`src/rtl/uart_frame_parser.sv`:
```
// uart_frame_parser: assembles SOF/CMD/LEN/payload/XOR frames from UART bytes.
// Optional inter-byte timeout: define UART_FRAME_TIMEOUT_EN.
module uart_frame_parser #(
   parameter int         MAX_LEN     = 8,
   parameter logic [7:0] SOF         = 8'hAA,
   parameter int         TIMEOUT_CYC = 50000,
   parameter int         LW          = $clog2(MAX_LEN+1)
) (
   input  logic          clk,
   input  logic          rst,
   input  logic          rxReady,
   input  logic [7:0]    rxOut,
   input  logic          frameAck,
   input  logic [LW-1:0] rdAddr,
   output logic [7:0]    rdData,
   output logic          frameValid,
   output logic [7:0]    frameCmd,
   output logic [LW-1:0] frameLen,
   output logic          lenErr,
   output logic          chkErr,
   output logic          ovrErr,
   output logic          toErr
);

   localparam int IW = (MAX_LEN > 1) ? $clog2(MAX_LEN) : 1;
   localparam logic [7:0]    MAXB = 8'(MAX_LEN);
   localparam logic [LW-1:0] MAXA = LW'(MAX_LEN);
   localparam logic [LW-1:0] ONE  = LW'(1);

   typedef enum logic [2:0] {
      S_IDLE, S_CMD, S_LEN, S_PAY, S_CHK, S_HOLD
   } state_t;

   state_t        state_q, state_d;
   logic          rx_q, acc_q;
   logic [7:0]    byte_q;
   logic [7:0]    cmd_q, cmd_d;
   logic [7:0]    chk_q, chk_d;
   logic [LW-1:0] len_q, len_d;
   logic [LW-1:0] cnt_q, cnt_d;
   logic [7:0]    rd_q;
   logic          buf_we;
   logic          to_hit;
   logic [7:0]    buf_q [MAX_LEN];

   // Rising-edge detect on rxReady; byte captured on the rise cycle
   always_ff @(posedge clk or negedge rst) begin
      if (!rst) begin
         rx_q   <= 1'b0;
         acc_q  <= 1'b0;
         byte_q <= '0;
      end else begin
         rx_q  <= rxReady;
         acc_q <= rxReady & ~rx_q;
         if (rxReady & ~rx_q) byte_q <= rxOut;
      end
   end

`ifdef UART_FRAME_TIMEOUT_EN
   localparam int TW = (TIMEOUT_CYC > 1) ? $clog2(TIMEOUT_CYC) : 1;
   localparam logic [TW-1:0] TOP  = TW'(TIMEOUT_CYC - 1);
   localparam logic [TW-1:0] TONE = TW'(1);

   logic [TW-1:0] to_q, to_d;
   logic          busy;

   // Idle-gap counter, only runs while a frame is partially received
   always_comb begin
      busy   = (state_q == S_CMD) || (state_q == S_LEN) ||
               (state_q == S_PAY) || (state_q == S_CHK);
      to_hit = busy && !acc_q && (to_q == TOP);
      to_d   = to_q + TONE;
      if (!busy || acc_q || to_hit) to_d = '0;
   end

   // Timeout counter register
   always_ff @(posedge clk or negedge rst) begin
      if (!rst) to_q <= '0;
      else      to_q <= to_d;
   end
`else
   assign to_hit = 1'b0;
`endif

   // State register
   always_ff @(posedge clk or negedge rst) begin
      if (!rst) state_q <= S_IDLE;
      else      state_q <= state_d;
   end

   // Next-state logic
   always_comb begin
      state_d = state_q;
      if (to_hit) begin
         state_d = S_IDLE;
      end else begin
         unique case (state_q)
            S_IDLE:
               if (acc_q && byte_q == SOF) state_d = S_CMD;
            S_CMD:
               if (acc_q) state_d = S_LEN;
            S_LEN:
               if (acc_q) begin
                  if (byte_q > MAXB)      state_d = S_IDLE;
                  else if (byte_q == '0)  state_d = S_CHK;
                  else                    state_d = S_PAY;
               end
            S_PAY:
               if (acc_q && cnt_q == len_q - ONE)
                  state_d = S_CHK;
            S_CHK:
               if (acc_q)
                  state_d = (byte_q == chk_q) ? S_HOLD : S_IDLE;
            S_HOLD:
               if (frameAck) state_d = S_IDLE;
            default:
               state_d = S_IDLE;
         endcase
      end
   end

   // Frame datapath updates on each accepted byte
   always_comb begin
      cmd_d  = cmd_q;
      chk_d  = chk_q;
      len_d  = len_q;
      cnt_d  = cnt_q;
      buf_we = 1'b0;
      if (acc_q) begin
         unique case (state_q)
            S_CMD: begin
               cmd_d = byte_q;
               chk_d = byte_q;
            end
            S_LEN: begin
               chk_d = chk_q ^ byte_q;
               len_d = byte_q[LW-1:0];
               cnt_d = '0;
            end
            S_PAY: begin
               chk_d  = chk_q ^ byte_q;
               cnt_d  = cnt_q + ONE;
               buf_we = 1'b1;
            end
            default: ;
         endcase
      end
   end

   // Datapath registers
   always_ff @(posedge clk or negedge rst) begin
      if (!rst) begin
         cmd_q <= '0;
         chk_q <= '0;
         len_q <= '0;
         cnt_q <= '0;
      end else begin
         cmd_q <= cmd_d;
         chk_q <= chk_d;
         len_q <= len_d;
         cnt_q <= cnt_d;
      end
   end

   // Payload buffer write; contents need no reset
   always_ff @(posedge clk) begin
      if (buf_we) buf_q[cnt_q[IW-1:0]] <= byte_q;
   end

   // Registered read port, out-of-range index reads zero
   always_ff @(posedge clk or negedge rst) begin
      if (!rst)               rd_q <= '0;
      else if (rdAddr < MAXA) rd_q <= buf_q[rdAddr[IW-1:0]];
      else                    rd_q <= '0;
   end

   // Error pulses, mutually exclusive by state
   always_comb begin
      lenErr = 1'b0;
      chkErr = 1'b0;
      ovrErr = 1'b0;
      toErr  = to_hit;
      if (acc_q) begin
         unique case (1'b1)
            state_q == S_LEN:  lenErr = byte_q > MAXB;
            state_q == S_CHK:  chkErr = byte_q != chk_q;
            state_q == S_HOLD: ovrErr = 1'b1;
            default: ;
         endcase
      end
   end

   assign frameValid = (state_q == S_HOLD);
   assign frameCmd   = cmd_q;
   assign frameLen   = len_q;
   assign rdData     = rd_q;

endmodule

```
`config.mk`:
```
export PLATFORM = ihp-sg13g2
export DESIGN_NAME = uart_frame_parser
export DESIGN_NICKNAME = d
export VERILOG_FILES = /design/src/rtl/uart_frame_parser.sv
export SDC_FILE = /design/constraint.sdc
export NUM_CORES = 1
export LEC_CHECK = 0
export ABC_CLOCK_PERIOD_IN_PS = 2000
export BUFFER_PORTS_ARGS = -buffer_cell sg13g2_buf_2
export CAP_MARGIN = 0
export CELL_PAD_IN_SITES_DETAIL_PLACEMENT = 1
export CELL_PAD_IN_SITES_GLOBAL_PLACEMENT = 1
export CORE_ASPECT_RATIO = 0.8
export CORE_MARGIN = 30
export CORE_UTILIZATION = 35
export CTS_CLUSTER_DIAMETER = 60
export DETAILED_ROUTE_END_ITERATION = 8
export GPL_TIMING_DRIVEN = 0
export PLACE_DENSITY_LB_ADDON = 0.1
export SLEW_MARGIN = 25
export SYNTH_ARGS = -nofsm -noshare
export SYNTH_HDL_FRONTEND = slang
export SYNTH_SLANG_ARGS = --single-unit
```
`constraint.sdc`:
```
create_clock -name clk -period 2 [get_ports clk]
set_input_delay 0.6 -clock clk [delete_from_list [all_inputs] [get_ports clk]]
set_output_delay 0.6 -clock clk [all_outputs]
set_load 0.005 [all_outputs]
```
# --- After elaboration in Yosys (flattened, before gate mapping) ---
# Memory sizes are Yosys's and may differ from the RTL's.
# Cells that the tools add are included.
totals:
  input_bits: 16
  mem_bits_ro: 0
  latchBits: 0
  ram_bits: 64
  n_memories: 1
  output_inout_bits: 25
  reg_bits: 45
  wordCells: 67
op_classes:
  n_bitwise: 3
  n_lt_le_gt_ge: 2
  eq_ne: 15
  div: 0
  mux: 23
  n_addsub: 2
  reduce_logical: 12
  n_shift: 0
  multipliers: 0
mem_list:
  columns: ["memory", "words", "width", "rd", "rd_clocked_by_memory_dff", "wr", "line_no", "text"]
  rows:
  - ["buf_q", 8, 8, 1, 0, 1, "44", "logic [7:0] buf_q [MAX_LEN];"]
op_table:
  columns: ["operator", "n"]
  rows:
  - ["two-way mux 3 bit", 9]
  - ["one-hot mux 3 bit (6 select lines)", 1]
  - ["one-hot mux 8 bit (2 select lines)", 1]
  - ["inequality test 2 bit (second input constant)", 6]
  - ["two-way mux 1 bit", 10]
  - ["equality test 8 bit", 1]
  - ["equality test 8 bit (second input constant)", 1]
  - ["> comparator 8 x 4 -> 1 bit (second input constant)", 1]
  - ["logical NOT 8 bit", 1]
  - ["two-way mux 8 bit", 1]
  - ["inequality test 8 bit", 1]
  - ["one-hot mux 4 bit (2 select lines)", 1]
  - ["AND reduction 2 bit", 4]
  - ["bitwise XOR 8 bit", 1]
  - ["equality test 3 x 2 -> 1 bit (second input constant)", 2]
  - ["equality test 3 bit (second input constant)", 2]
  - ["AND reduction 6 bit", 1]
  - ["adder 4 x 1 -> 4 bit (second input constant)", 1]
  - ["equality test 4 bit", 1]
  - ["less-than comparator 4 bit (second input constant)", 1]
  - ["nonzero test 2 bit", 2]
  - ["subtractor 4 x 1 -> 4 bit (second input constant)", 1]
  - ["equality test 3 x 1 -> 1 bit (second input constant)", 1]
  - ["logical NOT 3 bit", 1]
  - ["other kinds (4)", 5]

# --- Depth between registers and ports, before layout ---
# Gate-level depths: netlist (run 1).
logic_depth:
  ltp_word: 5
  depth_mapped: 8
  ltp_nobuf: 5

# --- Worst setup path before layout (run 1) ---
# OpenSTA, ideal clock, no wires.
synth_timing:
  path_kind: "input -> register"
  start: "in rdAddr[2]"
  end: "reg rd_q[5] (netlist: rdData[5])"
  cell_stages: 5
  required_ps: 1876
  setup_slack_ps: 523
  n_path_buf: 2
  t_arrival_ps: 1352
  setup_time_ps: 124
  path_cell_list: "buf_2 > buf_2 > mux4_1 > nand2b_1 > a21oi_1"
synth_via:
  elab_chain_len: 2
  elab_cells_between_ends: 3
  cone_classes: "1 x order compare; 1 x mux; 1 x memory"
synth_rtl:
  columns: ["element", "line_no", "text"]
  rows:
  - ["start: declaration", "14", "input logic [LW-1:0] rdAddr,"]
  - ["memory read (8 x 8 bit) / less-than comparator 4 bit (equally long branches)", null, null]
  - ["two-way mux 8 bit (*)", "173", "else if (rdAddr < MAXA) rd_q <= buf_q[rdAddr[IW-1:0]];"]
  - ["end signal: assignment", "173", null]
  - ["end: declaration", "41", "logic [7:0] rd_q;"]
# Every way passes the cells marked *; elsewhere a longest branch is shown, timed or not.
# A chain may end at the register's enable or synchronous reset.

# --- Worst setup path in the final report (run 1) ---
layout_timing:
  start: "reg state_q[1]"
  end: "out lenErr"
layout_via:
  elab_chain_len: 3
layout_rtl:
  columns: ["element", "line_no", "text"]
  rows:
  - ["start: declaration", "34", "state_t state_q, state_d;"]
  - ["start signal: assignment", "88", "else state_q <= state_d;"]
  - ["equality test 3 x 2 -> 1 bit", "185", "state_q == S_LEN: lenErr = byte_q > MAXB;"]
  - ["two-way mux 1 bit", "184", "unique case (1'b1)"]
  - ["two-way mux 1 bit", "183", "if (acc_q) begin"]
  - ["end: declaration", "19", "output logic lenErr,"]
# No other way between the ends.

==> metrics.cfg, run 1 <==
[run_status]
outcome=complete, but fails checks
violations=fanout limit

[finish]
final_area_um2=11200
nets=568
diodes=0
drive_above_1_share_pct=15.4
synthToLayoutAreaGrowth_pct=18.2

[floorplanning]
rows=38
die_w_um=244
start_util_pct=36.0
dieArea_um2=50600
coreArea_um2=26300
ioPinCount=41
taps=0
fp.dieH_um=207

[sta]
period_share_pct=91.0
relSlewSlack_pct=81.8
fmax_mhz=549
drv_slew=0
fin_crit_ns=1.82
tns_ns=0
worst_pin_slew_ns=0.455
setup_viol=0
fanout_violations=1
skew_ns=0.0173
rsz0062_at_grt=false
hold_viol=0

[placement]
place_area_um2=10500
dp_hpwl_um=15100
port_buffers=35
globalplace.congestion=0.507

[drt]
metal3_wirelength_um=10600
wl_metal2_um=9110
drtAntennaViolNets=0
routed-via-count=3380
wl_metal4_um=32
drtPass1Iterations=4
dr.first_iter.drc_count=99
routed_via_density=6.11
wl_per_cell_um=35.8
top_layer=Metal4
routed_wl_um=19800
drt_drc_violations_left=0

[power_and_ir_drop]
power_leakage_uw=0.976
p_per_area_nw_per_um2=688
max-vdd-ir-drop_v=0.00831

[setup_path]
reg2reg_depth=7
cp.arrival_ns=1.22
crit_required_ns=1.40
r2r-start=byte_q[3]
critPathKind=flop to primary output
rr_endpoint=state_q[0]
r2r_slack_ns=0.52
cp-end-kind=primary output
path_max_fanout=8
crit_path_start_kind=flop
crit_start=state_q[1]

[synth]
synthCells=409
synth.distinct_cells=31
yosysWarnings=1
syn_area_um2=9490
synth_comb_area_leader=multiplexers
synth-xor-area-share_pct=1.68
synth_top_area_share_pct=56.3
synth_seq_cells=109
synth_flop_cell=dfrbpq_1
synth_area_leaders=dfrbpq_1 56%, mux2_1 16%, mux4_1 6.4%
synthSimpleGateAreaFrac_pct=9.22
synth_compound_area_share_pct=4.26
synthMuxAreaShare_pct=22.9
synth_area_leader_cell=dfrbpq_1
ys_seq_area_share_pct=56.3
syn_avg_cell_area_um2=23.2

[global_route]
grt_pass1_vias=3952
overflow=0
grt_first_pass_wirelength_um=29800
antenna_found_initial=0
grtUsageTotal_pct=5.48
grt_max_degree=17

[cts]
numCtsBuffers=17
cts.sink_count=109
cts_tree=built
insertion_delay_ns=0.31
cts-root-buf=buf_8
clock_path_buffers=2
htree_levels=4
cts.reportedPaths.clkPinSlew_ns=0.03

[worst_hold_path]
hp-class=flop to flop
hold_end=acc_q
min_from=rx_q
min_path_cells=2

[job]
drv_cap=0

-- how the worst max path moves through the flow --
stage                      endpoint  slack, ns  depth (start not counted)
after floorplan           rdData[5]       0.52                          5
after detailed placement  rdData[0]      -0.02                          6
after global placement    rdData[0]       0.24                          5
final                        lenErr       0.18                          6
after global routing         chkErr       0.02                          5
after CTS                    chkErr       0.06                          7
-- per-layer routing --
metal / global-route usage (%) / vias up
Metal1: - / 1768
Metal2: 11.2 / 1608
Metal3: 10.7 / 4
Metal4: 0 / 0
Metal5: 0 / -
-- power by group --
group	internal, uW	switching, uW	total, uW
sequential	4070	317	4390
clock	1200	638	1840
combinational	845	643	1490
-- synthesized netlist by cell type (3+ instances only) --
library cell,n
xnor2_1,11
buf_1,19
buf_4,12
nand3_1,13
buf_8,4
nor2_1,16
nand4_1,4
o21ai_1,13
nor4_1,3
nor2b_1,5
or3_1,3
nand2b_1,13
a21o_1,4
buf_2,8
nor3_1,7
nor3_2,4
a21oi_1,22
inv_1,7
and3_1,3
dfrbpq_1,109
mux4_1,16
nand2_1,16
mux2_1,86
-- sequential cells by signal, summed over array words and instances (netlist names) --
register	cells
state_q	3
acc_q	1
rdData	8
rx_q	1
cnt_q	4
frameLen	4
frameCmd	8
byte_q	8
buf_q	64
chk_q	8
-- layout make-up --
| type | instances | area (um^2) |
|---|---|---|
| plain buffers | 43 | 479 |
| clock buffers | 17 | 749 |
| clock inverters | 3 | 16.3 |
| fillers | 1682 | 15100 |
| inverters | 8 | 45.4 |
| multi-input cells | 247 | 3610 |
| flip-flops and latches | 109 | 5340 |
| tie cells | 65 | 472 |
| repair buffers | 61 | 508 |
-- critical path, stage by stage, from the launching register on --
cell and delay [ns]:
dfrbpq_1 0.19, buf_8 0.09, inv_2 0.04, nor2_1 0.11, nand2_1 0.24, a21oi_1 0.14, buf_2 0.11
-- stage by stage --
stage               power, uW  util [%]  std cells  setup WS (ns)  hold slack [ns]
CTS                      7790      42.6        553         0.0564            0.311
global placement         5830      39.0        507          0.242            0.308
finish                   7720      42.6        553          0.180            0.305
global route             8070      42.6        553         0.0192            0.322
floorplan                5380         -        472          0.523            0.299
detailed placement       5930      39.7        533        -0.0197            0.300
-- cells in the final DEF, fill, tap and decap left out, drive strengths merged --
cell type,Yosys,final
a21o,4,4
nor4,5,5
buf,43,121
tielo,1,1
mux4,16,16
nand2,16,16
inv,8,11
or3,3,3
xnor2,11,11
mux2,86,86
a221oi,1,1
nand4,4,4
a21oi,22,22
tiehi,1,64
nor2,17,17
nor2b,5,5
nand2b,13,13
and3,3,3
nand3,13,13
nor3,11,11
a22oi,2,2
o21ai,13,13
dfrbpq,109,109
nand3b,2,2
-- kinds of logic after synthesis --
| kind of cell | after synthesis |
|---|---|
| buffers and inverters | 51 |
| other | 2 |
| flip-flops | 109 |
| AND/OR/NAND/NOR | 92 |
| multiplexers | 102 |
| AO/OA/AOI/OAI | 42 |
| XOR/XNOR | 11 |
-- timing repair --
| item | 4_1_cts | 5_1_grt |
|---|---|---|
| gates resized for setup | 0 | 1 |
| hold buffers | 0 | 0 |
| setup buffers | 0 | 0 |
| hold endpoints to repair | 0 | 0 |
| endpoints found under the setup margin | 0 | 1 |
(Power assumes the default switching activity.)
==> inputs of run 2 (changes only) <==
--- a/config.mk
+++ b/config.mk
@@ -16,8 +16,8 @@
 export CTS_CLUSTER_DIAMETER = 60
 export DETAILED_ROUTE_END_ITERATION = 8
 export GPL_TIMING_DRIVEN = 0
+export MAX_ROUTING_LAYER = Metal4
 export PLACE_DENSITY_LB_ADDON = 0.1
-export SLEW_MARGIN = 25
 export SYNTH_ARGS = -nofsm -noshare
 export SYNTH_HDL_FRONTEND = slang
 export SYNTH_SLANG_ARGS = --single-unit
==> run 2 against run 1 <==
  * The run still ends with fanout limit unresolved
  * First-iteration DRC count decreased by 16%
  * Via count decreased by 0.53%
  * Largest cell class unchanged
  * Power is 0.11% lower
  * Sequential cell count unchanged
  * Routed wire length barely moved
  * Global-route usage up 2.1 points
  * Core utilization did not move
  * Setup slack better by 0.0071 ns
  * Highest routed layer unchanged
  * Critical path type unchanged
  * Fmax rose by 0.39%
  * Combinational power is essentially flat
  * Non-clock buffer count stayed put
==> metrics.cfg, run 2 (synthesized netlist as in run 1, its figures left out) <==
[worst_hold_path]
hold_end=acc_q
min_path_cells=2  ; unchanged
min_from=rx_q
hp-class=flop to flop

[global_route]
grt_pass1_vias=3977  ; +0.63%
antenna_found_initial=0  ; unchanged
grtUsageTotal_pct=7.61  ; +2.1 points
overflow=0  ; unchanged
grt_first_pass_wirelength_um=30000  ; +0.48%
grt_max_degree=17  ; unchanged

[job]
drv_cap=0  ; unchanged

[sta]
period_share_pct=90.7  ; -0.35 points
skew_ns=0.00338  ; -0.0140 ns
setup_viol=0  ; unchanged
rsz0062_at_grt=false
setup_slack_ns=0.187  ; +0.00706 ns
fin_crit_ns=1.81  ; -0.00706 ns
tns_ns=0  ; unchanged
drv_slew=0  ; unchanged
worst_pin_slew_ns=0.455  ; +0.0000839 ns
relSlewSlack_pct=81.8  ; about the same
hold_viol=0  ; unchanged
fanout_violations=1  ; unchanged
fmax_mhz=552  ; +0.39%

[drt]
routed_via_density=6.08  ; -0.53%
wl_per_cell_um=35.8  ; about the same
drtPass1Iterations=4  ; unchanged
drt_drc_violations_left=0  ; unchanged
dr.first_iter.drc_count=83  ; -16%
routed_wl_um=19800  ; about the same
drtAntennaViolNets=0  ; unchanged
routed-via-count=3362  ; -0.53%

[floorplanning]
dieArea_um2=50600  ; unchanged
rows=38  ; unchanged
die_w_um=244  ; unchanged
fp.dieH_um=207  ; unchanged
coreArea_um2=26300  ; unchanged
start_util_pct=36.0  ; unchanged
ioPinCount=41  ; unchanged
taps=0  ; unchanged

[finish]
drive_above_1_share_pct=15.4  ; unchanged
diodes=0  ; unchanged
largest_reg_flops=64  ; unchanged
multi_input_area_um2=3610  ; unchanged
nets=568  ; unchanged
final_common_cell=dfrbpq_1
final_cell_mix=109 x dfrbpq_1, 86 x mux2_1, 64 x tiehi
num-fill-cells=1682  ; unchanged
synthToLayoutAreaGrowth_pct=18.2  ; unchanged
ff_latch_area_um2=5340  ; unchanged
final_area_um2=11200  ; unchanged

[placement]
port_buffers=35  ; unchanged
dp_slack_ns=-0.0197  ; unchanged
globalplace.congestion=0.630  ; +24%
dp_hpwl_um=15100  ; unchanged
place_area_um2=10500  ; unchanged

[power_and_ir_drop]
power_leakage_uw=0.976  ; unchanged
p_per_area_nw_per_um2=688  ; -0.11%
p_sw_uw=1590  ; -0.45%
pwr-share-clk_pct=23.9  ; about the same
sw_frac_of_total_pct=20.6  ; -0.071 points
max-vdd-ir-drop_v=0.00825  ; -0.68%
seqPwrFrac_pct=56.9  ; about the same
p_int_uw=6120  ; about the same
p_comb_share_pct=19.2  ; about the same

[cts]
cts_tree=built
cts_hold_buf=0  ; unchanged
htree_levels=4  ; unchanged
numCtsBuffers=17  ; unchanged
post_cts_resize_count=0  ; unchanged
cts-root-buf=buf_8
cts.reportedPaths.clkPinSlew_ns=0.03  ; about the same
clock_path_buffers=2  ; unchanged
insertion_delay_ns=0.30  ; about the same
cts_setup_buffers=0  ; unchanged
cts.sink_count=109  ; unchanged

[setup_path]
crit_path_start_kind=flop
r2r_slack_ns=0.52  ; about the same
critical_path.top_delay_family=buffers and inverters
cp.arrival_ns=1.21  ; about the same
cp.depth=5  ; -1
crit_required_ns=1.40  ; about the same
rr_endpoint=state_q[0]
path_buf_inv=3  ; unchanged
crit_chain=buf_4 -> buf_1 -> nand2_1 -> nor4_1 -> buf_2
path_max_fanout=8  ; unchanged
max_stage_delay_ns=0.19  ; -0.05 ns
r2r-start=byte_q[3]
crit_slowest_cell=dfrbpq_1
critPathKind=flop to primary output
cp-end-kind=primary output
reg2reg_depth=7  ; unchanged

[run_status]
violations=fanout limit
outcome=complete, but fails checks

## run 2: cell counts in the layout (fill, tap and decap cells not counted)
Identical to the previous run, type by type.
## run 2: final cells by class
type,count,share of cell area [%]
Sequential cell,109,47.6
Inverter,8,0.404
Buffer,43,4.27
Timing Repair Buffer,61,4.53
Tie cell,65,4.21
Clock inverter,3,0.146
Multi-Input combinational cell,247,32.2
Clock buffer,17,6.68
## run 2: worst max path at each step
stage	from	end	slack [ns]
3_3_place_gp	rdAddr[0]	rdData[0]	0.24
6_report	state_q[2]	chkErr	0.19
5_1_grt	acc_q	lenErr	0.06
3_5_place_dp	rdAddr[2]	rdData[0]	-0.02
2_1_floorplan	rdAddr[2]	rdData[5]	0.52
4_1_cts	byte_q[3]	chkErr	0.06
## run 2: through the flow
| stage | util (%) | total power, uW | std cells | hold WS [ns] |
|---|---|---|---|---|
| after floorplan | - | 5380 | 472 | 0.299 |
| after global placement | 39.0 | 5830 | 507 | 0.308 |
| after detailed placement | 39.7 | 5930 | 533 | 0.300 |
| after CTS | 42.6 | 7790 | 553 | 0.311 |
| after global routing | 42.6 | 8070 | 553 | 0.322 |
| final | 42.6 | 7710 | 553 | 0.305 |
## run 2: tightest hold or removal path, cell delays in order, from the launching register on
cell	delay, ns
dfrbpq_1	0.17
nor2b_1	0.03
buf_1	0.07
## run 2: power by group through the flow
stage	Clock, uW	Combinational, uW	Sequential [uW]
floorplan	0	1070	4310
global placement	0	1430	4400
detailed placement	0	1500	4430
CTS	1870	1520	4400
global route	1950	1660	4460
finish	1840	1480	4390
## run 2: metal layers
layer,wire [um],track usage [%],vias to the layer above
Metal1,-,-,1772
Metal2,9150,11.3,1579
Metal3,10600,10.7,11
Metal4,69,0,0
Metal5,0,-,-
==> inputs of run 3 (changes only) <==
--- a/config.mk
+++ b/config.mk
@@ -13,6 +13,7 @@
 export CORE_ASPECT_RATIO = 0.8
 export CORE_MARGIN = 30
 export CORE_UTILIZATION = 35
+export CTS_BUF_LIST = sg13g2_buf_4
 export CTS_CLUSTER_DIAMETER = 60
 export DETAILED_ROUTE_END_ITERATION = 8
 export GPL_TIMING_DRIVEN = 0
==> run 3 against run 2 <==
  * The run still ends with fanout limit unresolved
  * Core utilization fell by 1.9 points
  * Power fell by 14%
  * Non-clock buffer count did not move
  * Worst hold slack gained 0.0011 ns
  * Fmax is 1.3% lower
  * Cell count unchanged
  * Sequential share of layout area rose by 2.2 points
  * Routed wire length decreased by 0.50%
  * Cell area shrank 4.5%
  * Count of clock-buffer cells in the layout stayed put
  * Sequential cell count unchanged
  * Largest power group unchanged
==> metrics.cfg, run 3 (synthesized netlist as in run 1, its figures left out) <==
[run_status]
outcome=complete, but fails checks
violations=fanout limit

[power_and_ir_drop]
p_comb_share_pct=22.3  ; +3.1 points
power_leakage_uw=0.990  ; +1.5%
p_per_area_nw_per_um2=621  ; -9.7%
seqPwrFrac_pct=65.7  ; +8.8 points
p_sw_uw=1430  ; -9.9%
sw_frac_of_total_pct=21.6  ; +0.93 points
max-vdd-ir-drop_v=0.00449  ; -46%
p_int_uw=5220  ; -15%
pwr-share-clk_pct=12.0  ; -12 points

[drt]
drtPass1Iterations=4  ; unchanged
drt_drc_violations_left=0  ; unchanged
routed_via_density=6.12  ; +0.71%
routed-via-count=3386  ; +0.71%
wl_per_cell_um=35.6  ; -0.50%
dr.first_iter.drc_count=84  ; +1.2%
drtAntennaViolNets=0  ; unchanged
routed_wl_um=19700  ; -0.50%

[global_route]
overflow=0  ; unchanged
grt_util_metal3_pct=10.7  ; about the same
grt_pass1_vias=3961  ; -0.40%
grt_first_pass_wirelength_um=29800  ; -0.67%
antenna_found_initial=0  ; unchanged
use_metal4_pct=0  ; unchanged
grt_max_degree=17  ; unchanged
busiest_layer=Metal2
grt_use_metal2_pct=11.1  ; -0.26 points
grtUsageTotal_pct=7.53  ; -0.077 points

[finish]
ff_latch_area_um2=5340  ; unchanged
drive_above_1_share_pct=15.4  ; unchanged
final_util_pct=40.7  ; -1.9 points
nets=568  ; unchanged
largest_reg_flops=64  ; unchanged
diodes=0  ; unchanged
synthToLayoutAreaGrowth_pct=12.9
multi_input_area_um2=3610  ; unchanged
final_common_cell=dfrbpq_1
num-fill-cells=1718  ; +2.1%
final_cell_mix=109 x dfrbpq_1, 86 x mux2_1, 64 x tiehi

[job]
drv_cap=0  ; unchanged

[cts]
cts.sink_count=109  ; unchanged
cts_setup_buffers=0  ; unchanged
numCtsBuffers=17  ; unchanged
clock_path_buffers=2  ; unchanged
insertion_delay_ns=0.32  ; +0.02 ns
cts_hold_buf=0  ; unchanged
cts_tree=built
cts-root-buf=buf_4
cts.reportedPaths.clkPinSlew_ns=0.06  ; +0.03 ns
htree_levels=4  ; unchanged

[placement]
port_buffers=35  ; unchanged
globalplace.congestion=0.630  ; unchanged
dp_hpwl_um=15100  ; unchanged
dp_slack_ns=-0.0197  ; unchanged

[sta]
fin_crit_ns=1.84  ; +0.0246 ns
skew_ns=0.0105  ; +0.00713 ns
drv_slew=0  ; unchanged
tns_ns=0  ; unchanged
hold_viol=0  ; unchanged
rsz0062_at_grt=false
worst_pin_slew_ns=0.455  ; -0.000225 ns
fmax_mhz=544  ; -1.3%
setup_slack_ns=0.162  ; -0.0246 ns
fanout_violations=1  ; unchanged
setup_viol=0  ; unchanged
relSlewSlack_pct=81.8  ; about the same
period_share_pct=91.9  ; +1.2 points

[floorplanning]
start_util_pct=36.0  ; unchanged
coreArea_um2=26300  ; unchanged
ioPinCount=41  ; unchanged
taps=0  ; unchanged
dieArea_um2=50600  ; unchanged
die_w_um=244  ; unchanged
fp.dieH_um=207  ; unchanged
rows=38  ; unchanged

[setup_path]
critPathKind=flop to primary output
cp.arrival_ns=1.24  ; +0.03 ns
crit_path_start_kind=flop
cp-end-kind=primary output
path_max_fanout=8  ; unchanged
crit_required_ns=1.40  ; about the same

[worst_hold_path]
hp-class=flop to flop

## run 3: per-stage QoR
| stage | power (uW) | hold WS, ns | instances | area [um^2] |
|---|---|---|---|---|
| 2_1_floorplan | 5380 | 0.299 | 472 | 9940 |
| 3_3_place_gp | 5830 | 0.308 | 507 | 10300 |
| 3_5_place_dp | 5930 | 0.300 | 533 | 10500 |
| 4_1_cts | 6710 | 0.309 | 553 | 10700 |
| 5_1_grt | 6990 | 0.329 | 553 | 10700 |
| 6_report | 6650 | 0.306 | 553 | 10700 |
## run 3: critical path, stage by stage, from the launching register on
cell,delay (ns)
dfrbpq_1,0.20
buf_4,0.10
buf_1,0.17
nand2_1,0.17
nor4_1,0.17
buf_2,0.12
## run 3: worst paths after layout
check,startpoint,end,slack (ns),cells after the start
max,state_q[2],chkErr,0.16,5
min,rx_q,acc_q,0.31,2
max reg2reg,byte_q[3],state_q[0],0.54,7
min reg2reg,rx_q,acc_q,0.31,2
max in group asynchronous,rst,rx_q,0.68,4
min in group asynchronous,rst,chk_q[3],0.74,2
## run 3: cell type report
class                      count  share of cell area [%]
timing repair buffer          61                    4.74
buffer                        43                    4.47
multi-input combinational    247                    33.7
inverter                       8                   0.423
sequential                   109                    49.8
tie                           65                    4.40
clock buffer                  17                    2.30
clock inverter                 3                   0.152
## run 3: per-layer routing
metal,share of wire [%],wire length [um],up-vias
Metal4,0.056,11,0
Metal2,46,9030,1610
Metal1,-,-,1772
Metal5,0,0,-
Metal3,54,10600,4
## run 3: power groups by stage
stage	registers, uW	logic, uW	clock network, uW
after floorplan	4310	1070	0
after global placement	4400	1430	0
after detailed placement	4430	1500	0
after CTS	4380	1510	817
after global routing	4440	1660	891
final	4370	1480	797
## run 3: what timing repair did
| action | CTS | global route |
|---|---|---|
| endpoints found under the setup margin | 0 | 1 |
| endpoints found under the hold margin | 0 | 0 |
| resized for setup | 0 | 1 |
